==> config.mk <==
export PLATFORM = ihp-sg13g2
export DESIGN_NAME = wb_accel_arbiter
export DESIGN_NICKNAME = d
export VERILOG_FILES = /design/src/rtl/wb_accel_arbiter.sv
export SDC_FILE = /design/constraint.sdc
export NUM_CORES = 1
export LEC_CHECK = 0
export BUFFER_PORTS_ARGS = -buffer_cell sg13g2_buf_2
export CORE_MARGIN = 22
export CORE_UTILIZATION = 27
export CTS_BUF_LIST = sg13g2_buf_8
export CTS_CLUSTER_SIZE = 6
export DETAILED_ROUTE_END_ITERATION = 10
export PLACE_DENSITY = 0.89
export SETUP_SLACK_MARGIN = 0.5
export SYNTH_ARGS = -nofsm -noshare
export SYNTH_HDL_FRONTEND = slang
export SYNTH_SLANG_ARGS = --single-unit
==> constraint.sdc <==
create_clock -name wb_clk_i -period 1.7 [get_ports wb_clk_i]
set_input_delay 0.34 -clock wb_clk_i [delete_from_list [all_inputs] [get_ports wb_clk_i]]
set_output_delay 0.34 -clock wb_clk_i [all_outputs]
set_load 0.05 [all_outputs]
==> src/rtl/wb_accel_arbiter.sv <==
// Two-master round-robin Wishbone arbiter in front of a single accelerator slave.
// Define ARB_TIMEOUT_EN to add the slave-ack watchdog; otherwise stalls are unbounded.
module wb_accel_arbiter #(
  parameter int unsigned TIMEOUT_CYCLES = 255,
  parameter logic [31:0] TIMEOUT_DATA   = 32'hDEAD_BEEF
) (
  input  logic        wb_clk_i,
  input  logic        wb_rst_i,
  input  logic        m0_cyc_i,
  input  logic        m0_stb_i,
  input  logic        m0_we_i,
  input  logic [3:0]  m0_sel_i,
  input  logic [31:0] m0_adr_i,
  input  logic [31:0] m0_dat_i,
  output logic        m0_ack_o,
  output logic [31:0] m0_dat_o,
  input  logic        m1_cyc_i,
  input  logic        m1_stb_i,
  input  logic        m1_we_i,
  input  logic [3:0]  m1_sel_i,
  input  logic [31:0] m1_adr_i,
  input  logic [31:0] m1_dat_i,
  output logic        m1_ack_o,
  output logic [31:0] m1_dat_o,
  output logic        s_cyc_o,
  output logic        s_stb_o,
  output logic        s_we_o,
  output logic [3:0]  s_sel_o,
  output logic [31:0] s_adr_o,
  output logic [31:0] s_dat_o,
  input  logic        s_ack_i,
  input  logic [31:0] s_dat_i,
  output logic [1:0]  grant_o,
  output logic        timeout_o
);

  typedef enum logic [1:0] {IDLE, OWN0, OWN1, REL} state_t;

  state_t state_reg, state_next;
  logic   last_m1_reg, last_m1_next;
  logic   req0, req1;
  logic   to_hit;

  if (TIMEOUT_CYCLES < 1 || TIMEOUT_CYCLES > 65535) begin : g_bad_timeout
    $error("wb_accel_arbiter: TIMEOUT_CYCLES must be in 1..65535");
  end

  assign req0 = m0_cyc_i & m0_stb_i;
  assign req1 = m1_cyc_i & m1_stb_i;

  always_ff @(posedge wb_clk_i or posedge wb_rst_i) begin
    if (wb_rst_i) begin
      state_reg   <= IDLE;
      last_m1_reg <= 1'b1;
    end else begin
      state_reg   <= state_next;
      last_m1_reg <= last_m1_next;
    end
  end

  // On a tie the master that did not win last time gets the bus.
  always_comb begin
    state_next   = state_reg;
    last_m1_next = last_m1_reg;
    case (state_reg)
      IDLE: begin
        if (req0 && (!req1 || last_m1_reg)) begin
          state_next   = OWN0;
          last_m1_next = 1'b0;
        end else if (req1) begin
          state_next   = OWN1;
          last_m1_next = 1'b1;
        end
      end
      OWN0:    if (!m0_cyc_i) state_next = REL;
      OWN1:    if (!m1_cyc_i) state_next = REL;
      REL:     state_next = IDLE;
      default: state_next = IDLE;
    endcase
  end

`ifdef ARB_TIMEOUT_EN
  localparam logic [15:0] TO_LIMIT = 16'(TIMEOUT_CYCLES);

  logic [15:0] to_cnt_reg, to_cnt_next;
  logic        owner_stb;

  assign owner_stb = ((state_reg == OWN0) && m0_stb_i) || ((state_reg == OWN1) && m1_stb_i);
  // Owner stb gates the hit so a master that backed off never gets a phantom ack.
  assign to_hit    = owner_stb && (to_cnt_reg == TO_LIMIT);

  always_comb begin
    to_cnt_next = to_cnt_reg;
    if ((state_next != state_reg) || s_ack_i || to_hit)
      to_cnt_next = '0;
    else if (owner_stb)
      to_cnt_next = to_cnt_reg + 16'd1;
  end

  always_ff @(posedge wb_clk_i or posedge wb_rst_i) begin
    if (wb_rst_i) to_cnt_reg <= '0;
    else          to_cnt_reg <= to_cnt_next;
  end
`else
  assign to_hit = 1'b0;
`endif

  assign timeout_o = to_hit;

  // Slave signals are a pure mux of the owner; a watchdog hit masks stb and fakes the ack.
  always_comb begin
    s_cyc_o  = 1'b0;
    s_stb_o  = 1'b0;
    s_we_o   = 1'b0;
    s_sel_o  = '0;
    s_adr_o  = '0;
    s_dat_o  = '0;
    m0_ack_o = 1'b0;
    m0_dat_o = '0;
    m1_ack_o = 1'b0;
    m1_dat_o = '0;
    grant_o  = 2'b00;
    case (state_reg)
      OWN0: begin
        grant_o  = 2'b01;
        s_cyc_o  = m0_cyc_i;
        s_stb_o  = m0_stb_i & ~to_hit;
        s_we_o   = m0_we_i;
        s_sel_o  = m0_sel_i;
        s_adr_o  = m0_adr_i;
        s_dat_o  = m0_dat_i;
        m0_ack_o = s_ack_i | to_hit;
        m0_dat_o = to_hit ? TIMEOUT_DATA : s_dat_i;
      end
      OWN1: begin
        grant_o  = 2'b10;
        s_cyc_o  = m1_cyc_i;
        s_stb_o  = m1_stb_i & ~to_hit;
        s_we_o   = m1_we_i;
        s_sel_o  = m1_sel_i;
        s_adr_o  = m1_adr_i;
        s_dat_o  = m1_dat_i;
        m1_ack_o = s_ack_i | to_hit;
        m1_dat_o = to_hit ? TIMEOUT_DATA : s_dat_i;
      end
      default: ;
    endcase
  end

endmodule

* After elaboration in Yosys (flattened, before gate mapping) *
Cells that the tools add are included.

storage, ports and cells
  memories = 0
  logic and storage cells = 35
  ROM bits = 0
  flip-flop bits (word level) = 3
  bits in latches = 0
  bits of input ports = 177
  output and inout port bits = 140
  bits in writable memories = 0

operators by class
  multiplexer cells = 18
  $add $sub $neg = 0
  shifts and indexed selects = 0
  eq/ne operators = 6
  magnitude comparators = 0
  bitwise logic cells = 2
  divide/modulo/power cells = 0
  multiply operators = 0
  reductions and logical operators = 7

operators by type and width
  operator            count
  $pmux 32 s2         2
  $mux 32             2
  $mux 2              4
  $pmux 2 s4          1
  $pmux 4 s2          1
  $pmux 1 s2          3
  $eq 2x2->1 const B  2
  $mux 1              4
  $ne 2x2->1 const B  2
  $pmux 2 s2          1
  $ne 3x3->1 const B  1
  $reduce_and 3->1    1
  $and 1x1->1         2
  $eq 2x1->1 const B  1
  $logic_not 2->1     1
  $reduce_and 2->1    1
  $reduce_bool 2->1   1
  $logic_and 1x1->1   1
  $logic_not 1->1     1
  $logic_or 1x1->1    1

* Depth between registers and ports, before layout *
Gate-level depths: netlist of run 1.

  depth in word-level cells = 6
  mapped depth = 6
  gate-level depth less buffers = 3

* Worst setup path before layout of run 1 *
OpenSTA, ideal clock, no wires.

  kind = register to output
  start = register state_reg[0]
  end = output m0_dat_o[22]
  setup slack = 0.516 ns
  buffers on the path = 3
  required time = 1.360 ns
  cell stages (with the launch flop) = 6
  arrival = 0.844 ns
  cell sequence = dfrbpq_1 -> nor2b_2 -> buf_8 -> buf_8 -> buf_8 -> and2_1

between the ends
  cells in the longest elaborated chain, start to end = 2

RTL lines
  what                    line  source
  from (decl)             39    state_t state_reg, state_next;
  from (signal assigned)  56    state_reg <= state_next;
  $eq 2x1->1              123   case (state_reg)
  $mux 32                 123
  to (decl)               16    output logic [31:0] m0_dat_o,

Every way passes these cells.

* Final worst setup path of run 1 *
  start = register state_reg[0]
  end = output s_adr_o[18]

between the ends
  cells in the longest elaborated chain, start to end = 2
  elaborated cells between the ends (all ways) = 3

RTL lines
  what                                             line  source
  $eq 2x2->1 / $eq 2x1->1 (equally long branches)  123
  $pmux 32 s2 (*)                                  123
  to (decl)                                        29    output logic [31:0] s_adr_o,

Every way passes the cells marked *; elsewhere a longest branch is shown, timed or not.

==> results of run 1 <==
[worst paths after layout]
path                                                 end  depth (start not counted)
worst min register to register   last_m1_reg$_DFFE_PP1P_                          2
worst max register to register   last_m1_reg$_DFFE_PP1P_                          5
min in group asynchronous       state_reg[0]$_DFFE_PP0P_                          2
worst max-delay path                         s_adr_o[18]                          7
worst min-delay path             last_m1_reg$_DFFE_PP1P_                          2
max in group asynchronous        last_m1_reg$_DFFE_PP1P_                          2
[metal layers]
metal,up-vias,track usage [%],part of all wire (%)
Metal3,357,26.0,47
Metal2,1939,36.3,43
Metal5,-,0,0.069
Metal1,1543,-,-
Metal4,5,2.28,10
[what timing repair did]
item,4_1_cts,5_1_grt
setup buffers,15,13
hold buffers,0,0
gates resized for setup,377,62
pin swaps,98,26
setup endpoints to repair,139,139
gates cloned,0,0
[power breakdown]
| group | internal, uW | switching (uW) | total (uW) |
|---|---|---|---|
| logic | 4320 | 4180 | 8500 |
| registers | 148 | 18.7 | 167 |
| clock network | 131 | 41.3 | 172 |
[tightest hold or removal path, cell delays in order (launching register included)]
cell and delay [ns]:
dfrbpq_1 0.17, inv_1 0.07, a21oi_1 0.08
[through the flow]
step,instances,util (%),worst slack [ns],total power [uW],hold WS [ns]
3_5_place_dp,580,57.2,0.166,4640,0.335
2_1_floorplan,253,-,0.516,3590,0.297
5_1_grt,612,96.8,0.195,9020,0.387
3_3_place_gp,580,57.2,0.220,4580,0.320
4_1_cts,599,90.2,0.408,7740,0.340
6_report,612,96.8,0.263,8840,0.368
[cell usage in the layout (no fill, tap or decap)]
cell type,instances
a221oi_1,2
a22oi_1,71
nor2b_2,2
nand2b_1,1
nor3_1,2
nand2_1,2
or2_1,2
buf_16,24
a21oi_1,1
nor4_1,1
tielo,1
buf_4,1
buf_2,183
nor2_1,1
buf_8,163
and2_2,22
dfrbpq_1,1
inv_2,11
buf_1,12
dfrbpq_2,2
inv_1,63
and2_1,44
[cells in the mapped netlist]
master	n
a21oi_1	1
a221oi_1	2
a22oi_1	71
and2_1	66
buf_1	1
buf_16	1
buf_2	6
buf_4	4
buf_8	13
dfrbpq_1	3
inv_1	73
nand2_1	2
nand2b_1	1
nor2_1	1
nor2b_2	2
nor3_1	2
nor4_1	1
or2_1	2
tielo	1
[cells by family after synthesis]
| group | count (synthesis) | synth area share (%) |
|---|---|---|
| buffers and inverters | 98 | 34.3 |
| and+or+nand+nor | 77 | 27.7 |
| AOI/OAI and AO/OA | 74 | 31.9 |
| DFF | 3 | 5.80 |
| other | 1 | 0.286 |
[area by class of cell]
type	count	area (um^2)	area share (%)
timing repair buffer	380	6620	75.0
multi-input combinational	151	1550	17.6
inverter	73	417	4.73
sequential	3	151	1.71
clock buffer	3	70.8	0.801
tie	1	7.26	0.0822
clock inverter	1	5.44	0.0617
==> results.py, run 1 <==
metrics = {
    "global_routing": {
        "first_global_vias": 3470,
        "grt_max_degree": 9,
        "grt_pass1_wl_um": 32400,
        "track_usage_pct": 15.8,
        "antenna_found_initial": 0,
        "overflow": 0,
    },
    "sta": {
        "maxSlewViolCount": 0,
        "min_period_ns": 1.44,
        "drv_fanout": 0,
        "setup_tns_ns": 0,
        "hold_viol": 0,
        "slew_headroom_pct": 93.0,
        "fmax_mhz": 696,
        "rsz0062_at_grt": "yes",
        "skew_ns": 0.00257,
        "worstMarginPinSlew_ns": 0.176,
        "setup_viol": 0,
        "period_share_pct": 84.5,
    },
    "clock_tree": {
        "insertion_delay_ns": 0.12,
        "cts_htree_levels": 1,
        "cts_buffers": 3,
        "clk_path_buf_depth": 2,
        "cts.sinks": 3,
        "clk_pin_slew_worst_paths_ns": 0.02,
        "clockRootBuffer": "buf_8",
        "tritoncts": "built",
    },
    "finish": {
        "synthToLayoutAreaGrowth_pct": 248,
        "antenna_cells": 0,
        "fin_nets": 790,
        "drive_above_1_share_pct": 66.7,
        "final_area_um2": 8830,
        "fillers": 103,
        "largest_reg_flops": 2,
    },
    "worst_setup_path": {
        "end_kind": "output pin",
        "worstPathMaxFanout": 8,
        "crit_family": "buffers and inverters",
        "worstPathArrival_ns": 1.10,
        "r2r_start": "state_reg[0]$_DFFE_PP0P_",
        "cp_data_required_time_ns": 1.36,
        "worstPathCellList": "nor2b_2 > buf_2 > buf_2 > buf_8 > a22oi_1 > inv_1 > buf_8",
        "slowest_delay_ns": 0.19,
        "cp-start-kind": "flip-flop",
        "path_buf_inv": 5,
        "crit_path_start": "state_reg[0]$_DFFE_PP0P_",
        "path_class": "reg2out",
        "cpMaxStageDelayCell": "dfrbpq_2",
        "r2r_slack_ns": 0.85,
    },
    "synth": {
        "avgSynthCellArea_um2": 10.0,
        "syn-num-nets": 430,
        "yosysWarnings": 1,
        "synth_top_area_share_pct": 30.4,
        "ys_chip_area_um2": 2530,
        "synth_cell_types": 19,
        "synthCells": 253,
        "synth_largest_area_cell": "a22oi_1",
        "syn-cell-area_um2": 2540,
        "synth_seq_cells": 3,
        "synthTopCellsByArea": "a22oi_1, and2_1, inv_1",
        "yosysSeqAreaShare_pct": 5.80,
    },
    "detailed_routing": {
        "ant_nets": 0,
        "vias_per_cell": 6.28,
        "wl_metal4_um": 2760,
        "wire_per_inst_um": 45.0,
        "via_count": 3844,
        "wl_um": 27500,
        "drc_errors": 0,
        "drt_iter0_drc": 601,
        "wl_metal2_um": 11900,
        "wl_metal3_um": 12900,
        "firstDrtPassIters": 5,
    },
    "hold_path": {
        "min_from": "last_m1_reg$_DFFE_PP1P_",
        "hp-class": "reg2reg",
    },
    "power": {
        "cellLeakagePower_uw": 0.224,
        "power_density_nw_per_um2": 1000,
        "ir_drop_v": 0.00935,
    },
    "status": {
        "status": "completed",
    },
    "die": {
        "floorplan.die_area_um2": 19900,
        "io_pins": 317,
        "coreArea_um2": 9120,
        "start_util_pct": 27.8,
        "die_x_um": 141,
        "taps": 0,
        "die_h_um": 141,
        "rows": 25,
    },
    "place": {
        "io_buffers": 315,
        "gp_congestion": 0.659,
        "place_area_um2": 5220,
        "dp_hpwl_um": 15700,
    },
    "flow_run": {
        "max-cap-violations": 0,
    },
}
Note: power is estimated with default switching activity, not from simulation.
==> inputs of run 2 (changes only) <==
- clock period: 1.7 -> 1.45 ns (I/O delays scaled with it)
==> run 2 against run 1 <==
The run now fails in global routing. Synthesized area did not move. Synthesized cell count did not move.
==> results.py, run 2 <==
metrics = {
    "status": {
        "status": "aborted with a tool error",
        "lastStage": "global routing",
        "error_line": "[ERROR DPL-0033] detailed placement checks failed during check placement.",
    },
    "synth": {
        "yosysWarnings": 1,
        "synth_common_cells": "inv_1, a22oi_1, and2_1",
        "synth_compound_area_share_pct": 31.9,
        "synth_xor_area_share_pct": 0,
        "syn-cell-area_um2": 2540,
        "avgSynthCellArea_um2": 10.0,
        "syn-num-nets": 430,
        "synth.area.mux_share_pct": 0,
        "ys_chip_area_um2": 2530,
        "synth_seq_cells": 3,
        "synth-simple-area-share_pct": 27.7,
        "synth_cell_types": 19,
        "synthTopCellsByArea": "a22oi_1, and2_1, inv_1",
        "synth_top_area_share_pct": 30.4,
        "synth_comb_area_leader": "buffers and inverters",
        "ys.flop_type": "dfrbpq_1",
        "synthCells": 253,
        "synth_largest_area_cell": "a22oi_1",
        "yosysMostFrequentCell": "inv_1",
        "yosysSeqAreaShare_pct": 5.80,
    },
    "clock_tree": {
        "cts_htree_levels": 1,
        "clk_path_buf_depth": 2,
        "cts_buffers": 3,
        "cts.sinks": 3,
        "clockRootBuffer": "buf_8",
        "cts_hold_buf": 0,
    },
    "die": {
        "rows": 25,
        "die_h_um": 141,
        "io_pins": 317,
        "die_x_um": 141,
        "start_util_pct": 27.8,
    },
    "place": {
        "dp_hpwl_um": 15800,
        "gp_congestion": 0.644,
        "io_buffers": 315,
        "place_area_um2": 5520,
    },
    "global_routing": {
        "grt_max_degree": 9,
        "antenna_found_initial": 0,
    },
    "sta": {
        "endpoint_type": "top-level output",
        "crit_endpoint": "s_adr_o[0]",
    },
}
[run 2: kinds of logic after synthesis]
| kind of cell | count (synthesis) |
|---|---|
| buf+inv | 98 |
| simple gates | 77 |
| compound gates | 74 |
| flops | 3 |
| other cells | 1 |
[run 2: timing repair]
| item | in CTS |
|---|---|
| cloned | 0 |
| setup endpoints to repair | 139 |
| setup buffers | 4 |
| pin swaps | 47 |
| gates resized for setup | 355 |
[run 2: stage by stage]
step / setup slack [ns] / hold WS (ns) / std cells
after CTS: 0.231 / 0.332 / 592
after detailed placement: 0.118 / 0.326 / 584
after floorplan: 0.427 / 0.297 / 253
after global placement: 0.175 / 0.309 / 584
==> inputs of run 3 (changes only) <==
- CORE_UTILIZATION: 27 -> 20
- CTS_BUF_LIST: sg13g2_buf_8 -> unset
- CTS_CLUSTER_SIZE: 6 -> unset
- PLACE_DENSITY: 0.89 -> unset
- PLACE_DENSITY_LB_ADDON: unset -> 0.15
- SETUP_SLACK_MARGIN: 0.5 -> unset
==> run 3 against run 2 <==
The run now ends clean.
==> results.py, run 3 (same netlist as run 1, synthesis figures left out) <==
metrics = {
    "place": {
        "place_area_um2": 5310,
        "io_buffers": 315,
        "dp_hpwl_um": 15500,
        "gp_congestion": 0.673,
    },
    "finish": {
        "fillers": 799,
        "drive_above_1_share_pct": 58.7,
        "antenna_cells": 0,
        "final_area_um2": 5640,
        "register_area_um2": 151,
        "final_util_pct": 45.8,
        "largest_reg_flops": 2,
        "final_cell_mix": "buf_2, inv_1, a22oi_1",
        "final_common_cell": "buf_2",
        "multi_input_area_um2": 1510,
        "fin_nets": 771,
        "synthToLayoutAreaGrowth_pct": 122,
    },
    "worst_setup_path": {
        "worstPathArrival_ns": 1.10,
        "r2r_slack_ns": 0.79,
        "path_class": "reg2out",
        "r2r_end": "last_m1_reg$_DFFE_PP1P_",
        "worstPathMaxFanout": 8,
        "ff2ff_path_depth": 3,
        "cp-start-kind": "flip-flop",
        "r2r_start": "state_reg[1]$_DFFE_PP0P_",
        "end_kind": "output pin",
        "cp_data_required_time_ns": 1.16,
    },
    "detailed_routing": {
        "wl_um": 17100,
        "ant_nets": 0,
        "drc_errors": 0,
        "wire_per_inst_um": 28.9,
        "via_count": 2702,
        "drt_iter0_drc": 134,
        "firstDrtPassIters": 4,
        "vias_per_cell": 4.56,
    },
    "die": {
        "die_h_um": 157,
        "coreArea_um2": 12300,
        "io_pins": 317,
        "die_x_um": 157,
        "taps": 0,
        "floorplan.die_area_um2": 24500,
        "start_util_pct": 20.6,
        "rows": 29,
    },
    "hold_path": {
        "hold-path-endpoint": "state_reg[0]$_DFFE_PP0P_",
        "hold_path_depth": 1,
        "min_from": "state_reg[1]$_DFFE_PP0P_",
        "hp-class": "reg2reg",
    },
    "global_routing": {
        "antenna_found_initial": 0,
        "grt_pass1_wl_um": 22200,
        "track_usage_pct": 8.52,
        "overflow": 0,
        "grt_max_degree": 9,
        "first_global_vias": 2811,
    },
    "sta": {
        "drv_fanout": 0,
        "min_period_ns": 1.39,
        "hold_viol": 0,
        "period_share_pct": 95.9,
        "maxSlewViolCount": 0,
        "fmax_mhz": 719,
        "skew_ns": 0.000751,
        "whs_ns": 0.334,
        "slew_headroom_pct": 93.4,
        "setup_viol": 0,
        "worstMarginPinSlew_ns": 0.166,
    },
    "power": {
        "power_density_nw_per_um2": 1060,
        "ir_drop_v": 0.0153,
        "cellLeakagePower_uw": 0.464,
    },
    "flow_run": {
        "max-cap-violations": 0,
    },
    "clock_tree": {
        "clk_pin_slew_worst_paths_ns": 0.03,
        "tritoncts": "built",
        "clk_path_buf_depth": 2,
        "clockRootBuffer": "buf_4",
        "insertion_delay_ns": 0.15,
        "cts_hold_buf": 0,
        "cts_buffers": 3,
        "cts_htree_levels": 1,
        "cts.sinks": 3,
    },
    "status": {
        "status": "completed",
    },
}
[run 3: final cells by class]
cell class                 count  area share, %
tie                            1          0.129
multi-input combinational    151           26.8
inverter                      73           7.05
clock inverter                 1         0.0966
sequential                     3           2.67
clock buffer                   3          0.772
timing repair buffer         361           62.4
[run 3: worst max-delay path, stage by stage (launching register included)]
cell and delay [ns]:
dfrbpq_2 0.22, nor2b_2 0.17, buf_8 0.11, buf_2 0.09
buf_8 0.08, buf_8 0.07, and2_1 0.08, buf_4 0.12
[run 3: worst max path at each step]
stage | from | to | slack (ns) | cells after the start
finish | state_reg[0]$_DFFE_PP0P_ | m0_dat_o[10] | 0.06 | 7
global route | state_reg[0]$_DFFE_PP0P_ | s_dat_o[27] | -0.02 | 6
CTS | state_reg[0]$_DFFE_PP0P_ | m0_dat_o[10] | 0.001 | 7
detailed placement | state_reg[0]$_DFFE_PP0P_ | m0_dat_o[10] | 0.03 | 7
global placement | state_reg[0]$_DFFE_PP0P_ | s_dat_o[27] | 0.12 | 6
floorplan | state_reg[0]$_DFFE_PP0P_ | m0_dat_o[22] | 0.32 | 5
[run 3: what timing repair did]
item,CTS,global route
endpoints found under the setup margin,71,77
setup buffers,1,2
resized for setup,18,39
cloned,0,0
pin swaps,0,0
[run 3: power breakdown]
| part | switching, uW | total, uW | internal (uW) |
|---|---|---|---|
| sequential | 33.0 | 207 | 174 |
| clock | 30.1 | 108 | 77.1 |
| combinational | 3790 | 5650 | 1860 |
[run 3: metal layers]
layer | routed length [um] | GRT usage, % | up-vias | part of all wire, %
Metal5 | 0 | 0 | - | 0
Metal2 | 7240 | 17.5 | 1163 | 42
Metal1 | - | - | 1496 | -
Metal3 | 9490 | 16.6 | 43 | 55
Metal4 | 420 | 0.0380 | 0 | 2.4
[run 3: through the flow]
step | setup TNS, ns | setup slack (ns) | cells | total power [uW]
final | 0 | 0.0597 | 593 | 5960
after global routing | -0.0878 | -0.0156 | 593 | 6270
after CTS | 0 | 0.00137 | 591 | 5760
after detailed placement | 0 | 0.0308 | 586 | 5570
after global placement | 0 | 0.116 | 585 | 5560
after floorplan | 0 | 0.316 | 253 | 4200
==> inputs of run 4 (changes only) <==
- PLACE_DENSITY_LB_ADDON: 0.15 -> 0.1
==> run 4 against run 3 <==
Power is 1.7% higher. Via count is 1.2% lower. Largest cell class unchanged. Count of clock-buffer cells in the layout stayed put. Global-route usage down 0.21 points. Critical path type unchanged. Final area up 1.8%.
==> results.py, run 4 (same netlist as run 1, synthesis figures left out) <==
metrics = {
    "finish": {
        "fin_nets": 767,
        "synthToLayoutAreaGrowth_pct": 126,
        "largest_reg_flops": 2,
        "drive_above_1_share_pct": 59.4,
        "antenna_cells": 0,
        "final_cell_mix": "buf_2, inv_1, a22oi_1",
        "final_common_cell": "buf_2",
    },
    "worst_setup_path": {
        "ff2ff_path_depth": 3,
        "cp-start-kind": "flip-flop",
        "worstPathCellList": "nor2b_2 > buf_8 > buf_8 > buf_2 > a22oi_1 > inv_1 > buf_2",
        "cp_data_required_time_ns": 1.16,
        "slowest_delay_ns": 0.22,
        "path_class": "reg2out",
        "worstPathMaxFanout": 8,
        "r2r_slack_ns": 0.74,
        "worstPathArrival_ns": 1.10,
        "end_kind": "output pin",
        "r2r_start": "state_reg[0]$_DFFE_PP0P_",
        "crit_family": "buffers and inverters",
        "crit_path_start": "state_reg[1]$_DFFE_PP0P_",
        "cpMaxStageDelayCell": "dfrbpq_2",
        "r2r_end": "state_reg[0]$_DFFE_PP0P_",
        "path_buf_inv": 5,
    },
    "die": {
        "start_util_pct": 20.6,
        "io_pins": 317,
        "die_h_um": 157,
        "die_x_um": 157,
        "taps": 0,
        "coreArea_um2": 12300,
        "floorplan.die_area_um2": 24500,
        "rows": 29,
    },
    "clock_tree": {
        "clockRootBuffer": "buf_4",
        "insertion_delay_ns": 0.15,
        "clk_path_buf_depth": 2,
        "cts_htree_levels": 1,
        "cts_buffers": 3,
        "clk_pin_slew_worst_paths_ns": 0.03,
        "cts.sinks": 3,
        "tritoncts": "built",
    },
    "flow_run": {
        "max-cap-violations": 0,
    },
    "sta": {
        "min_period_ns": 1.39,
        "whs_ns": 0.333,
        "setup_ws_ns": 0.0631,
        "period_share_pct": 95.6,
        "worstMarginPinSlew_ns": 0.160,
        "hold_viol": 0,
        "slew_headroom_pct": 93.6,
        "fmax_mhz": 721,
        "maxSlewViolCount": 0,
        "rsz0062_at_grt": "yes",
        "setup_viol": 0,
        "drv_fanout": 0,
        "skew_ns": 0.000200,
    },
    "hold_path": {
        "hold-path-endpoint": "last_m1_reg$_DFFE_PP1P_",
        "min_from": "last_m1_reg$_DFFE_PP1P_",
        "hp-class": "reg2reg",
        "hold_path_depth": 2,
    },
    "detailed_routing": {
        "drc_errors": 0,
        "wl_um": 16700,
        "ant_nets": 0,
        "drt_iter0_drc": 117,
        "vias_per_cell": 4.53,
        "firstDrtPassIters": 4,
        "via_count": 2669,
        "wire_per_inst_um": 28.4,
    },
    "global_routing": {
        "overflow": 0,
        "grt_pass1_wl_um": 21800,
        "first_global_vias": 2798,
        "antenna_found_initial": 0,
        "grt_max_degree": 9,
        "track_usage_pct": 8.31,
    },
    "status": {
        "status": "completed",
    },
    "power": {
        "fin_total_pwr_uw": 6060,
        "ir_drop_v": 0.0113,
        "cellLeakagePower_uw": 0.459,
        "power_density_nw_per_um2": 1060,
    },
    "place": {
        "gp_congestion": 0.659,
        "dp_worst_setup_slack_ns": 0.0432,
        "io_buffers": 315,
        "dp_hpwl_um": 15100,
    },
}
-- run 4: power breakdown --
| group | switching, uW | total (uW) | internal (uW) |
|---|---|---|---|
| combinational | 3800 | 5760 | 1960 |
| sequential | 24.4 | 196 | 171 |
| clock | 27.1 | 104 | 77.0 |
| total | 3850 | 6060 | 2210 |
-- run 4: layout make-up --
class / count / area (um^2)
clock buffer: 3 / 43.5
clock inverter: 1 / 5.44
tie: 1 / 7.26
inverter: 73 / 397
sequential: 3 / 149
fill: 799 / 6570
multi-input combinational: 151 / 1510
timing repair buffer: 357 / 3630
-- run 4: metrics by stage --
stage | util (%) | TNS (ns) | instances | instance area [um^2]
finish | 46.6 | 0 | 589 | 5740
global placement | 42.8 | 0 | 581 | 5270
detailed placement | 42.8 | 0 | 581 | 5270
global route | 46.6 | -0.154 | 589 | 5740
CTS | 43.7 | 0 | 587 | 5380
floorplan | - | 0 | 253 | 2540
-- run 4: routing by layer --
metal | track usage [%] | wire length (um)
Metal2 | 17.5 | 7730
Metal3 | 15.8 | 8930
Metal4 | 0 | 67
Metal5 | 0 | 0
-- run 4: worst reg2reg max path, stage by stage, from the launching register on --
cell and delay (ns):
dfrbpq_1 0.19, buf_1 0.11, nor2_1 0.07, a221oi_1 0.18
-- run 4: repair_timing --
action | in CTS | in global routing
hold buffers | 0 | 0
setup buffers | 2 | 2
endpoints found under the setup margin | 73 | 85
resized for setup | 15 | 71
-- run 4: how the worst max path moves through the flow --
stage	end	cells after the start	slack (ns)
2_1_floorplan	m0_dat_o[22]	5	0.32
3_3_place_gp	s_dat_o[1]	7	0.07
4_1_cts	s_adr_o[14]	7	0.004
6_report	s_dat_o[17]	7	0.06
3_5_place_dp	s_adr_o[3]	7	0.04
5_1_grt	s_adr_o[14]	6	-0.03
